$ cat src/rtl/wavelet_dec_seq_pkg.sv
// Shared definitions for the sym4 decomposition frame sequencer and its benches.
package wavelet_dec_seq_pkg;

   typedef enum logic [2:0] {
      ST_IDLE  = 3'd0,
      ST_FEED  = 3'd1,
      ST_FLUSH = 3'd2,
      ST_DRAIN = 3'd3,
      ST_DONE  = 3'd4
   } state_e;

   localparam int unsigned NUM_LVL        = 5;
   localparam int unsigned DEF_FLUSH_BLKS = 8;
   localparam int unsigned DEF_QUIET_CYC  = 8;
   localparam int unsigned DEF_DRAIN_MAX  = 512;

   // LSB offset of level lvl (0 = L1) inside the packed lvl_cnt bus
   function automatic int unsigned lvl_cnt_lo(input int unsigned lvl, input int unsigned cnt_w);
      return lvl * cnt_w;
   endfunction

endpackage

$ cat src/rtl/wavelet_dec_seq_lvl_counter.sv
// Saturating per-level output counter with synchronous clear and count enable.
module wavelet_lvl_counter #(
   parameter int unsigned W = 16
) (
   input  logic         clk,
   input  logic         rst_n,
   input  logic         clr,
   input  logic         en,
   output logic [W-1:0] cnt
);

   logic [W-1:0] cnt_q, cnt_d;

   always_comb begin
      cnt_d = cnt_q;
      if (clr) begin
         cnt_d = '0;
      end else if (en && (cnt_q != '1)) begin
         cnt_d = cnt_q + W'(1);
      end
   end

   always_ff @(posedge clk or negedge rst_n) begin
      if (!rst_n) cnt_q <= '0;
      else        cnt_q <= cnt_d;
   end

   assign cnt = cnt_q;

endmodule

$ cat src/rtl/wavelet_dec_seq.sv
// Frame sequencer: feeds frame_len real blocks into L1, flushes with zero blocks,
// waits for the five-level chain to go quiet and counts per-level outputs.
module wavelet_dec_seq
   import wavelet_dec_seq_pkg::*;
#(
   parameter int unsigned CNT_W      = 16,
   parameter int unsigned FLUSH_BLKS = DEF_FLUSH_BLKS,
   parameter int unsigned QUIET_CYC  = DEF_QUIET_CYC,
   parameter int unsigned DRAIN_MAX  = DEF_DRAIN_MAX
) (
   input  logic                     clk_78_125,
   input  logic                     rstn,
   input  logic                     start,
   input  logic                     abort,
   input  logic [CNT_W-1:0]         frame_len,
   input  logic                     src_valid,
   output logic                     src_ready,
   output logic                     din_valid,
   output logic                     din_zero,
   input  logic [NUM_LVL-1:0]       lvl_valid,
   output logic [NUM_LVL*CNT_W-1:0] lvl_cnt,
   output logic                     busy,
   output logic                     done,
   output logic                     err_timeout
);

   localparam int unsigned FL_W = $clog2(FLUSH_BLKS + 1);
   localparam int unsigned QC_W = $clog2(QUIET_CYC + 1);
   localparam int unsigned DC_W = $clog2(DRAIN_MAX + 1);

   state_e            state_q, state_d;
   logic [CNT_W-1:0]  frame_len_q, frame_len_d;
   logic [CNT_W-1:0]  blk_cnt_q, blk_cnt_d;
   logic [FL_W-1:0]   flush_cnt_q, flush_cnt_d;
   logic [QC_W-1:0]   quiet_q, quiet_d;
   logic [DC_W-1:0]   cyc_q, cyc_d;
   logic              err_q, err_d;
   logic              din_valid_q, din_valid_d;
   logic              din_zero_q, din_zero_d;
   logic              cnt_clr_c;

   // Next-state and registered-output logic; abort overrides every transition
   always_comb begin
      state_d     = state_q;
      frame_len_d = frame_len_q;
      blk_cnt_d   = blk_cnt_q;
      flush_cnt_d = flush_cnt_q;
      quiet_d     = quiet_q;
      cyc_d       = cyc_q;
      err_d       = err_q;
      din_valid_d = 1'b0;
      din_zero_d  = 1'b0;
      cnt_clr_c   = 1'b0;

      unique case (state_q)
         ST_IDLE: begin
            if (start && !abort) begin
               frame_len_d = frame_len;
               blk_cnt_d   = '0;
               flush_cnt_d = '0;
               err_d       = 1'b0;
               cnt_clr_c   = 1'b1;
               state_d     = (frame_len == '0) ? ST_FLUSH : ST_FEED;
            end
         end
         ST_FEED: begin
            if (src_valid) begin
               blk_cnt_d   = blk_cnt_q + CNT_W'(1);
               din_valid_d = 1'b1;
               if ((blk_cnt_q + CNT_W'(1)) == frame_len_q) state_d = ST_FLUSH;
            end
         end
         ST_FLUSH: begin
            din_valid_d = 1'b1;
            din_zero_d  = 1'b1;
            flush_cnt_d = flush_cnt_q + FL_W'(1);
            if (flush_cnt_q == FL_W'(FLUSH_BLKS - 1)) begin
               quiet_d = '0;
               cyc_d   = '0;
               state_d = ST_DRAIN;
            end
         end
         ST_DRAIN: begin
            cyc_d   = cyc_q + DC_W'(1);
            quiet_d = (lvl_valid == '0) ? (quiet_q + QC_W'(1)) : '0;
            if (quiet_d == QC_W'(QUIET_CYC)) begin
               state_d = ST_DONE;
            end else if (cyc_d == DC_W'(DRAIN_MAX)) begin
               err_d   = 1'b1;
               state_d = ST_DONE;
            end
         end
         ST_DONE: state_d = ST_IDLE;
         default: state_d = ST_IDLE;
      endcase

      if (abort && (state_q != ST_IDLE)) begin
         state_d     = ST_IDLE;
         err_d       = err_q;
         din_valid_d = 1'b0;
         din_zero_d  = 1'b0;
      end
   end

   always_ff @(posedge clk_78_125 or negedge rstn) begin
      if (!rstn) begin
         state_q     <= ST_IDLE;
         frame_len_q <= '0;
         blk_cnt_q   <= '0;
         flush_cnt_q <= '0;
         quiet_q     <= '0;
         cyc_q       <= '0;
         err_q       <= 1'b0;
         din_valid_q <= 1'b0;
         din_zero_q  <= 1'b0;
      end else begin
         state_q     <= state_d;
         frame_len_q <= frame_len_d;
         blk_cnt_q   <= blk_cnt_d;
         flush_cnt_q <= flush_cnt_d;
         quiet_q     <= quiet_d;
         cyc_q       <= cyc_d;
         err_q       <= err_d;
         din_valid_q <= din_valid_d;
         din_zero_q  <= din_zero_d;
      end
   end

   assign src_ready   = (state_q == ST_FEED);
   assign busy        = (state_q != ST_IDLE);
   assign done        = (state_q == ST_DONE);
   assign din_valid   = din_valid_q;
   assign din_zero    = din_zero_q;
   assign err_timeout = err_q;

   for (genvar i = 0; i < NUM_LVL; i++) begin : g_lvl
      wavelet_lvl_counter #(.W(CNT_W)) u_cnt (
         .clk   (clk_78_125),
         .rst_n (rstn),
         .clr   (cnt_clr_c),
         .en    (lvl_valid[i] & busy),
         .cnt   (lvl_cnt[lvl_cnt_lo(i, CNT_W) +: CNT_W])
      );
   end

endmodule

$ cat config.mk
export PLATFORM = asap7
export DESIGN_NAME = wavelet_dec_seq
export DESIGN_NICKNAME = d
export VERILOG_FILES = /design/src/rtl/wavelet_dec_seq_pkg.sv /design/src/rtl/wavelet_dec_seq_lvl_counter.sv /design/src/rtl/wavelet_dec_seq.sv
export SDC_FILE = /design/constraint.sdc
export NUM_CORES = 1
export LEC_CHECK = 0
export BUFFER_PORTS_ARGS = -buffer_cell BUFx2_ASAP7_75t_R
export CAP_MARGIN = 40
export CORE_MARGIN = 0.5
export CORE_UTILIZATION = 53
export CORNER = WC
export CTS_CLUSTER_DIAMETER = 15
export DETAILED_ROUTE_END_ITERATION = 10
export PLACE_DENSITY_LB_ADDON = 0.3
export SLEW_MARGIN = 5
export SYNTH_ARGS = -nofsm -noshare
export SYNTH_HDL_FRONTEND = slang
export SYNTH_HIERARCHICAL = 1
export SYNTH_MINIMUM_KEEP_SIZE = 0
export SYNTH_SLANG_ARGS = --single-unit
$ cat constraint.sdc
# times in ps, capacitances in fF
create_clock -name clk_78_125 -period 590 [get_ports clk_78_125]
set_input_delay 59 -clock clk_78_125 [delete_from_list [all_inputs] [get_ports clk_78_125]]
set_output_delay 59 -clock clk_78_125 [all_outputs]
set_load 3 [all_outputs]
==> results.json, run 1 <==
{
  "status": "complete, no violations",
  "hold_class": "in -> reg",
  "layout_setup_ws_ps": 16.4,
  "relSlewSlack": 0.237,
  "post-place-ws_ps": 27.2,
  "dieHeight_um": 15.7,
  "critPathCapture": "state_q[2]",
  "final.setup.tns_ps": 0,
  "crit_start": "blk_cnt_q[4]",
  "cts_resized": 0,
  "ctsHoldBuffers": 30,
  "final_common_cell": "BUFx2",
  "grt_overflow": 0,
  "gp_congestion": 0.578,
  "setup_violations": 0,
  "ios": 112,
  "cts_sinks": 136,
  "synth-simple-area-share": 0.263,
  "fmax_mhz": 1740,
  "routedWlPerCell_um": 1.80,
  "timing.rr.start": "blk_cnt_q[4]",
  "first_pass_iters": 4,
  "slew_viol_final": 0,
  "via_per_inst": 6.95,
  "fp.dieArea_um2": 246,
  "clock_path_buffers": 2,
  "yosys.area_share.adder": 0,
  "p_sw_frac": 0.381,
  "crit_type": "reg -> reg",
  "powerDensity_nw_per_um2": 5340,
  "endpoint_kind": "flop",
  "internal_power_w": 0.000453,
  "vias": 8606,
  "postRouteWirelength_um": 2230,
  "grt_usage": 0.112,
  "critPathRequiredTime_ps": 679,
  "synth_area_per_cell_um2": 0.136,
  "seq_power_share": 0.340,
  "diodes": 0,
  "critPathLaunchType": "flop",
  "final_cell_mix": "162 x BUFx2, 136 x DFFASRHQNx1, 136 x TIEHIx1, 128 x INVx1, 70 x AO21x1",
  "p_leak_nw": 1510,
  "synth_compound_area_frac": 0.170,
  "fin_skew_ps": 8.38,
  "combPwrFrac": 0.377,
  "synth.distinct_cells": 35,
  "area_growth_pct": 20.1,
  "ant_nets": 0,
  "yosys_warnings": 37,
  "clkSlewWorstSetupHoldPaths_ps": 23,
  "drcViolationCount": 0,
  "grt_pass1_vias": 7940,
  "worstPathArrival_ps": 663,
  "cts_setup_buffers": 0,
  "clkLatencyLatePin_ps": 124,
  "grt_pass1_wl_um": 3630,
  "ir_worst_vdd_mv": 2.13,
  "path_max_fanout": 8,
  "port_buffers": 111,
  "num_rows": 54,
  "synth-seq-cells": 136,
  "worstReg2RegEnd": "state_q[2]",
  "synth_xor_area_frac": 0.0342,
  "grt_max_degree": 53,
  "drt_iter0_drc": 250,
  "rsz0062_at_grt": "no",
  "drive_above_1_share": 0.288,
  "tightest_slew_ps": 244,
  "power.switching_w": 0.000280,
  "synth.yosys.seq_area_share": 0.450,
  "synth_comb_area_leader": "simple AND/OR/NAND/NOR gates",
  "synthCells": 845,
  "syn-cell-area_um2": 115,
  "hp-start": "abort",
  "ff2ff_path_depth": 8,
  "hpwl_um": 1650,
  "post-route-min-period_ps": 574,
  "cts_tree": "done",
  "root_buffer": "BUFx4",
  "final_nets": 1143,
  "cts_made_buffers": 17,
  "fin_crit_sh": 0.972,
  "maxCapViolations": 0,
  "hold_violations": 0,
  "die-width_um": 15.7,
  "r2r_slack_ps": 16,
  "initial_core_util": 0.537,
  "h-tree-depth": 4,
  "core_area_um2": 213,
  "pwr-share-clk": 0.284
}
==> layer usage <==
layer | vias up | global-route usage | routed length (um)
M3 | 523 | 0.233 | 1150
M2 | 4737 | 0.265 | 809
M7 | - | 0 | 0
M5 | 0 | 0.0304 | 69
M6 | 0 | 0 | 0
M4 | 99 | 0.0223 | 194
M1 | 3247 | - | -
==> sequential cells by signal, summed over array words and instances (netlist names) <==
name,flops
g_lvl.u_cnt/cnt,80
err_timeout,1
blk_cnt_q,16
state_q,3
din_zero,1
flush_cnt_q,4
din_valid,1
quiet_q,4
frame_len_q,16
cyc_q,10
==> Yosys cell counts (all sizes together) <==
master	number	share of area
OR4	51	0.046
OA31	1	0.0019
OAI22	1	0.0013
OR5	6	0.0061
AO22	1	0.0011
AND3	61	0.047
AO21	71	0.054
AND2	33	0.025
OR3	68	0.052
XNOR2	19	0.027
NAND2	47	0.036
AO211	1	0.0020
BUF	42	0.031
TIEHI	6	0.0023
AND4	2	0.0018
OR2	21	0.017
AOI21	16	0.016
XOR2	5	0.0070
INV	129	0.049
NOR2	35	0.029
OA21	23	0.020
AOI211	6	0.0092
NAND3	2	0.0028
OAI21	41	0.042
AO32	10	0.010
AO221	1	0.0013
DFFASRHQN	136	0.45
OA211	10	0.010
==> through the flow <==
step	cell area [um^2]	util	hold WS (ps)	instances	power, W
2_1_floorplan	120	-	30.8	975	0.000482
3_3_place_gp	130	0.609	83.0	1176	0.000522
3_5_place_dp	130	0.609	83.4	1176	0.000525
4_1_cts	138	0.645	5.11	1238	0.000737
5_1_grt	138	0.645	5.17	1238	0.000762
6_report	138	0.645	7.46	1238	0.000735
==> worst min path at each step <==
| stage | to | slack (ps) | depth (start not counted) |
|---|---|---|---|
| CTS | err_timeout | 5 | 4 |
| floorplan | blk_cnt_q[0] | 31 | 0 |
| global placement | g_lvl[4].u_cnt/cnt[0] | 83 | 1 |
| global route | err_timeout | 5 | 4 |
| detailed placement | g_lvl[4].u_cnt/cnt[1] | 83 | 1 |
| finish | err_timeout | 7 | 4 |
==> power groups by stage <==
| stage | registers [W] | clock network, W | logic, W |
|---|---|---|---|
| finish | 0.000249 | 0.000208 | 0.000277 |
| global route | 0.000253 | 0.000219 | 0.000290 |
| CTS | 0.000249 | 0.000211 | 0.000277 |
| detailed placement | 0.000253 | 0 | 0.000273 |
| global placement | 0.000252 | 0 | 0.000270 |
| floorplan | 0.000240 | 0 | 0.000242 |
==> cells by family after synthesis <==
family / after synthesis
compound gates: 182
buf+inv: 171
flops: 136
simple gates: 326
xor+xnor: 24
other cells: 6
==> layout make-up <==
type | count | area (um^2)
fillers | 1179 | 75.8
multi-input cells | 532 | 53.6
flip-flops and latches | 136 | 51.6
repair buffers | 165 | 12.2
tie cells | 136 | 5.95
inverters | 129 | 5.66
clock buffers | 21 | 4.02
well taps | 108 | 3.15
clock inverters | 11 | 1.46
==> worst max-delay path: stages, from the launching register on <==
cell         delay [ps]
DFFASRHQNx1          93
OR5x1               114
OR4x2                87
BUFx2                44
AOI211x1             28
AOI21x1              19
OR5x1                80
OAI21x1              30
AND3x1               41
Note: power is estimated with default switching activity, not from simulation.
==> run 2, diff against run 1 <==
--- a/config.mk
+++ b/config.mk
@@ -16,6 +16,4 @@
 export SLEW_MARGIN = 5
 export SYNTH_ARGS = -nofsm -noshare
 export SYNTH_HDL_FRONTEND = slang
-export SYNTH_HIERARCHICAL = 1
-export SYNTH_MINIMUM_KEEP_SIZE = 0
 export SYNTH_SLANG_ARGS = --single-unit
==> results.json, run 2 <==
{
  "status": "complete, no violations",
  "p_leak_nw": 1510,
  "hold_class": "in -> reg",
  "cts_tree": "done",
  "wl_m4_um": 213,
  "fmax_mhz": 1760,
  "final_area_um2": 139,
  "fin_skew_ps": 9.70,
  "final.setup.tns_ps": 0,
  "area_growth_pct": 22.5,
  "multiInputGateArea_um2": 53.6,
  "post-place-ws_ps": 30.1,
  "gp_congestion": 0.571,
  "fp.dieArea_um2": 245,
  "final_nets": 1168,
  "worstPathArrival_ps": 658,
  "h-tree-depth": 4,
  "clkSlewWorstSetupHoldPaths_ps": 23,
  "wl_m3_um": 1160,
  "cts_setup_buffers": 0,
  "cts_made_buffers": 17,
  "yosysMostFrequentCell": "DFFASRHQNx1",
  "largest_register_ff_count": 80,
  "synth_top_area_frac": 0.454,
  "utilization": 0.655,
  "diodes": 0,
  "ios": 112,
  "seqCellArea_um2": 51.6,
  "fin_crit_sh": 0.961,
  "core_area_um2": 213,
  "clock_path_buffers": 2,
  "grt_pass1_wl_um": 3630,
  "timing.critical_path.mode_cell": "OR4x1",
  "routedWlPerCell_um": 1.78,
  "path_max_fanout": 6,
  "fillers": 1153,
  "synth.yosys.seq_area_share": 0.454,
  "synthTopCellsByCount": "136 x DFFASRHQNx1, 120 x INVx1, 82 x AO21x1, 56 x AND3x1, 52 x OR3x1",
  "placed_area_um2": 132,
  "initial_core_util": 0.535,
  "ant_nets": 0,
  "tightest_slew_ps": 244,
  "synth_flop_cell": "DFFASRHQNx1",
  "synth-seq-cells": 136,
  "ir_worst_vdd_mv": 2.43,
  "final_common_cell": "BUFx2",
  "crit_type": "reg -> reg",
  "port_buffers": 111,
  "post-route-min-period_ps": 567,
  "async_flop_share": 1.00,
  "postRouteWirelength_um": 2250,
  "final_cell_mix": "193 x BUFx2, 136 x DFFASRHQNx1, 136 x TIEHIx1, 120 x INVx1, 82 x AO21x1",
  "dieHeight_um": 15.6,
  "via_per_inst": 6.87,
  "grt_max_degree": 41,
  "slew_viol_final": 0,
  "critPathRequiredTime_ps": 681,
  "relSlewSlack": 0.238,
  "drt_iter0_drc": 264,
  "grt_pass1_vias": 7898,
  "rsz0062_at_grt": "no",
  "synth_area_per_cell_um2": 0.137,
  "first_pass_iters": 4,
  "clkLatencyLatePin_ps": 125,
  "grt_overflow": 0,
  "crit_slowest_cell": "DFFASRHQNx1",
  "yosys_warnings": 1,
  "synth.distinct_cells": 36,
  "crit_chain": "OR4x1, OR4x1, XNOR2x2, AND5x1, AND5x1, AO21x2, AND3x1, OR4x1",
  "drcViolationCount": 0,
  "vias": 8680,
  "critPathBufInv": 0,
  "layout_setup_ws_ps": 23.0,
  "setup_violations": 0,
  "max_stage_delay_ps": 92,
  "endpoint_kind": "flop",
  "critPathLaunchType": "flop",
  "wl_m2_um": 821,
  "root_buffer": "BUFx4",
  "powerDensity_nw_per_um2": 6550,
  "cts_sinks": 136,
  "num_rows": 54,
  "hold_violations": 0,
  "synth_area_leaders": "DFFASRHQNx1 45%, AO21x1 6.3%, INVx1 4.6%, AND3x1 4.3%, OAI21x1 4.2%",
  "syn-cell-area_um2": 114,
  "power_w": 0.000912,
  "synthCells": 831,
  "cp_top_family": "simple AND/OR/NAND/NOR gates",
  "hpwl_um": 1650,
  "drive_above_1_share": 0.334,
  "die-width_um": 15.6,
  "maxCapViolations": 0,
  "grt_usage": 0.113,
  "yosysTopAreaCell": "DFFASRHQNx1"
}
[run 2: cell count changes in the layout (fill, tap and decap cells not counted), moves of 7 or more]
cell	previous run	this run
BUFx2	162	193
OR2x2	18	41
OR4x1	43	24
OR3x1	68	52
AO21x1	70	82
XNOR2x2	14	24
OA21x2	23	32
OR5x1	6	15
INVx1	128	120
AOI21x1	16	9
NAND2x1	47	40
OR4x2	8	1
[run 2: path summary, 6_finish.rpt]
kind / from / slack, ps / depth (start not counted) / to
max: blk_cnt_q[3] / 23 / 8 / state_q[1]
min: lvl_valid[4] / 8 / 4 / g_lvl[4].u_cnt.cnt[14]
max reg2reg: blk_cnt_q[3] / 23 / 8 / state_q[1]
min reg2reg: err_timeout / 85 / 1 / err_timeout
max in group asynchronous: rstn / 394 / 5 / state_q[0]
min in group asynchronous: rstn / 15 / 4 / state_q[1]
[run 2: cells by family (layout without fill, tap and decap cells)]
kind of cell | count (synthesis) | after routing | synth area share
compound gates | 196 | 196 | 0.179
xor+xnor | 31 | 31 | 0.0437
buf+inv | 160 | 349 | 0.0743
flops | 136 | 136 | 0.454
other cells | 1 | 136 | 0.000385
simple gates | 307 | 307 | 0.249
[run 2: through the flow]
stage | cells | hold WS [ps]
2_1_floorplan | 966 | 30.8
5_1_grt | 1263 | 1.73
4_1_cts | 1262 | 0.354
3_5_place_dp | 1195 | 87.3
3_3_place_gp | 1195 | 85.8
6_report | 1263 | 8.25
[run 2: power by group]
part	switching [W]	leakage (nW)	internal [W]	total, W
Combinational	0.000207	1140	0.000201	0.000409
Clock	0.0000931	101	0.000119	0.000212
Sequential	0.0000521	268	0.000238	0.000291
Total	0.000352	1510	0.000558	0.000912
[run 2: worst min-delay path: cells and delay by family]
kind	cells	cell delay [ps]
buffers and inverters	1	28
AOI/OAI and AO/OA	2	40
and+or+nand+nor	1	27
[run 2: area by class of cell]
class                   instances  share of cell area
clock inverters                11             0.00775
flip-flops and latches        136               0.370
repair buffers                197               0.105
multi-input cells             534               0.385
inverters                     120              0.0377
well taps                     108              0.0226
tie cells                     136              0.0427
clock buffers                  21              0.0289
[run 2: routing by layer]
layer / up-vias / global-route usage / share of wire
M5: 0 / 0.0271 / 0.023
M7: - / 0 / 0
M6: 0 / 0 / 0
M2: 4769 / 0.269 / 0.36
M3: 534 / 0.230 / 0.52
M1: 3292 / - / -
M4: 85 / 0.0300 / 0.095
[run 2: timing repair]
item,4_1_cts,5_1_grt
hold buffers,35,1
endpoints found under the hold margin,84,1
resized for setup,0,0
==> run 3, diff against run 2 <==
==> constraint.sdc (replaced) <==
# times in ps, capacitances in fF
create_clock -name clk_78_125 -period 590 [get_ports clk_78_125]
set_input_delay 29.5 -clock clk_78_125 [delete_from_list [all_inputs] [get_ports clk_78_125]]
set_output_delay 29.5 -clock clk_78_125 [all_outputs]
set_load 3 [all_outputs]
==> results.json, run 3 (synthesized netlist as in run 2, its figures left out) <==
{
  "status": "complete, no violations",
  "postRouteWirelength_um": 2330,
  "clock_path_buffers": 2,
  "final.setup.tns_ps": 0,
  "h-tree-depth": 4,
  "fin_skew_ps": 12.4,
  "tightest_slew_ps": 167,
  "fmax_mhz": 1740,
  "final_cells": 1289,
  "critPathLaunchType": "flop",
  "grt_pass1_vias": 8258,
  "hp-start": "abort",
  "fp.dieArea_um2": 245,
  "diodes": 0,
  "port_buffers": 111,
  "final_cell_mix": "216 x BUFx2, 136 x DFFASRHQNx1, 136 x TIEHIx1, 120 x INVx1, 82 x AO21x1",
  "grt_usage": 0.118,
  "crit_chain": "OR4x1, OR2x2, OR3x1, XNOR2x2, AND5x1, AO21x2, AND3x1, OR4x1",
  "critPathRequiredTime_ps": 684,
  "slew_viol_final": 0,
  "maxCapViolations": 0,
  "crit_slowest_cell": "DFFASRHQNx1",
  "ant_nets": 0,
  "utilization": 0.669,
  "path_max_fanout": 18,
  "area_growth_pct": 25.1,
  "num_rows": 54,
  "first_pass_iters": 4,
  "post-route-min-period_ps": 574,
  "wl_m2_um": 813,
  "power.switching_w": 0.000361,
  "crit_type": "reg -> reg",
  "place_inst": 1197,
  "drive_above_1_share": 0.349,
  "ff2ff_path_depth": 8,
  "powerDensity_nw_per_um2": 6540,
  "cts_sinks": 136,
  "vias": 8846,
  "drt_iter0_drc": 209,
  "clkLatencyLatePin_ps": 128,
  "ir_worst_vdd_mv": 3.22,
  "routedWlPerCell_um": 1.80,
  "p_sw_frac": 0.388,
  "fin_hold_ws_ps": 5.75,
  "hpwl_um": 1690,
  "worstReg2RegEnd": "state_q[1]",
  "final_common_cell": "BUFx2",
  "setup_violations": 0,
  "grt_max_degree": 73,
  "combPwrFrac": 0.456,
  "post-place-ws_ps": 26.9,
  "pwr-share-clk": 0.231,
  "final_nets": 1194,
  "cts_tree": "done",
  "worstPathArrival_ps": 668,
  "top_layer": "M5",
  "drcViolationCount": 0,
  "layout_setup_ws_ps": 16.0,
  "cts_made_buffers": 17,
  "via_per_inst": 6.86,
  "hold_depth": 5,
  "core_area_um2": 213,
  "p_leak_nw": 1540,
  "timing.rr.start": "blk_cnt_q[3]",
  "dieHeight_um": 15.6,
  "clkSlewWorstSetupHoldPaths_ps": 23,
  "wl_m4_um": 244,
  "internal_power_w": 0.000568,
  "relSlewSlack": 0.477,
  "root_buffer": "BUFx4",
  "hold_class": "in -> reg",
  "grt_pass1_wl_um": 3790,
  "initial_core_util": 0.535,
  "rsz0062_at_grt": "no",
  "grt_overflow": 0,
  "wl_m3_um": 1200,
  "r2r_slack_ps": 16,
  "hold_violations": 0,
  "seq_power_share": 0.313,
  "die-width_um": 15.6,
  "timing.critical_path.mode_cell": "OR4x1",
  "min_to": "err_timeout",
  "max_stage_delay_ps": 93,
  "ios": 112,
  "gp_congestion": 0.578,
  "endpoint_kind": "flop",
  "fin_crit_sh": 0.973,
  "largest_register_ff_count": 80
}
[run 3: cell count changes in the layout (fill, tap and decap cells not counted)]
cell,delta
BUFx3,+1
INVx6,+1
BUFx10,-1
BUFx8,+2
BUFx2,+23
INVx3,-2
INVx5,-3
CKINVDCx5p33,+4
INVx4,+1
[run 3: metal layers]
| layer | vias up | GRT usage |
|---|---|---|
| M7 | - | 0 |
| M6 | 0 | 0 |
| M5 | 0 | 0.0269 |
| M4 | 90 | 0.0350 |
| M3 | 576 | 0.248 |
| M2 | 4836 | 0.269 |
| M1 | 3344 | - |
[run 3: through the flow]
| step | instance area [um^2] | power [W] |
|---|---|---|
| final | 142 | 0.000931 |
| after global routing | 142 | 0.000964 |
| after CTS | 142 | 0.000931 |
| after detailed placement | 132 | 0.000701 |
| after global placement | 132 | 0.000697 |
| after floorplan | 120 | 0.000612 |
[run 3: critical path, delay by kind of cell (launching register included)]
family | cells | cell delay [ps]
compound gates | 1 | 46
xor+xnor | 1 | 47
flops | 1 | 93
simple gates | 6 | 351
[run 3: area by class of cell]
cell class                      instances  area, um^2
Tap cell                              108        3.15
Sequential cell                       136        51.6
Tie cell                              136        5.95
Clock buffer                           20        3.92
Clock inverter                         12        2.11
Fill cell                            1074        70.3
Multi-Input combinational cell        534        53.6
Inverter                              120        5.25
Timing Repair Buffer                  223        16.7
[run 3: timing repair]
| item | CTS | global route |
|---|---|---|
| endpoints found under the hold margin | 104 | 2 |
| hold buffers | 58 | 2 |
| setup buffers | 0 | 0 |
[run 3: worst max path at each step]
stage                                from                     to  cells past startpoint
global placement             blk_cnt_q[2]             state_q[1]                      8
finish                       blk_cnt_q[3]             state_q[1]                      8
detailed placement           blk_cnt_q[3]             state_q[1]                      8
CTS                          blk_cnt_q[3]             state_q[1]                      8
floorplan           g_lvl[2].u_cnt.cnt[4]  g_lvl[2].u_cnt.cnt[9]                      7
global route                 blk_cnt_q[3]             state_q[1]                      8
[run 3: power by group through the flow]
stage / sequential, W / combinational [W] / clock [W]
after floorplan: 0.000295 / 0.000317 / 0
after global placement: 0.000293 / 0.000404 / 0
after detailed placement: 0.000294 / 0.000407 / 0
after CTS: 0.000291 / 0.000423 / 0.000217
after global routing: 0.000296 / 0.000443 / 0.000224
final: 0.000291 / 0.000424 / 0.000215
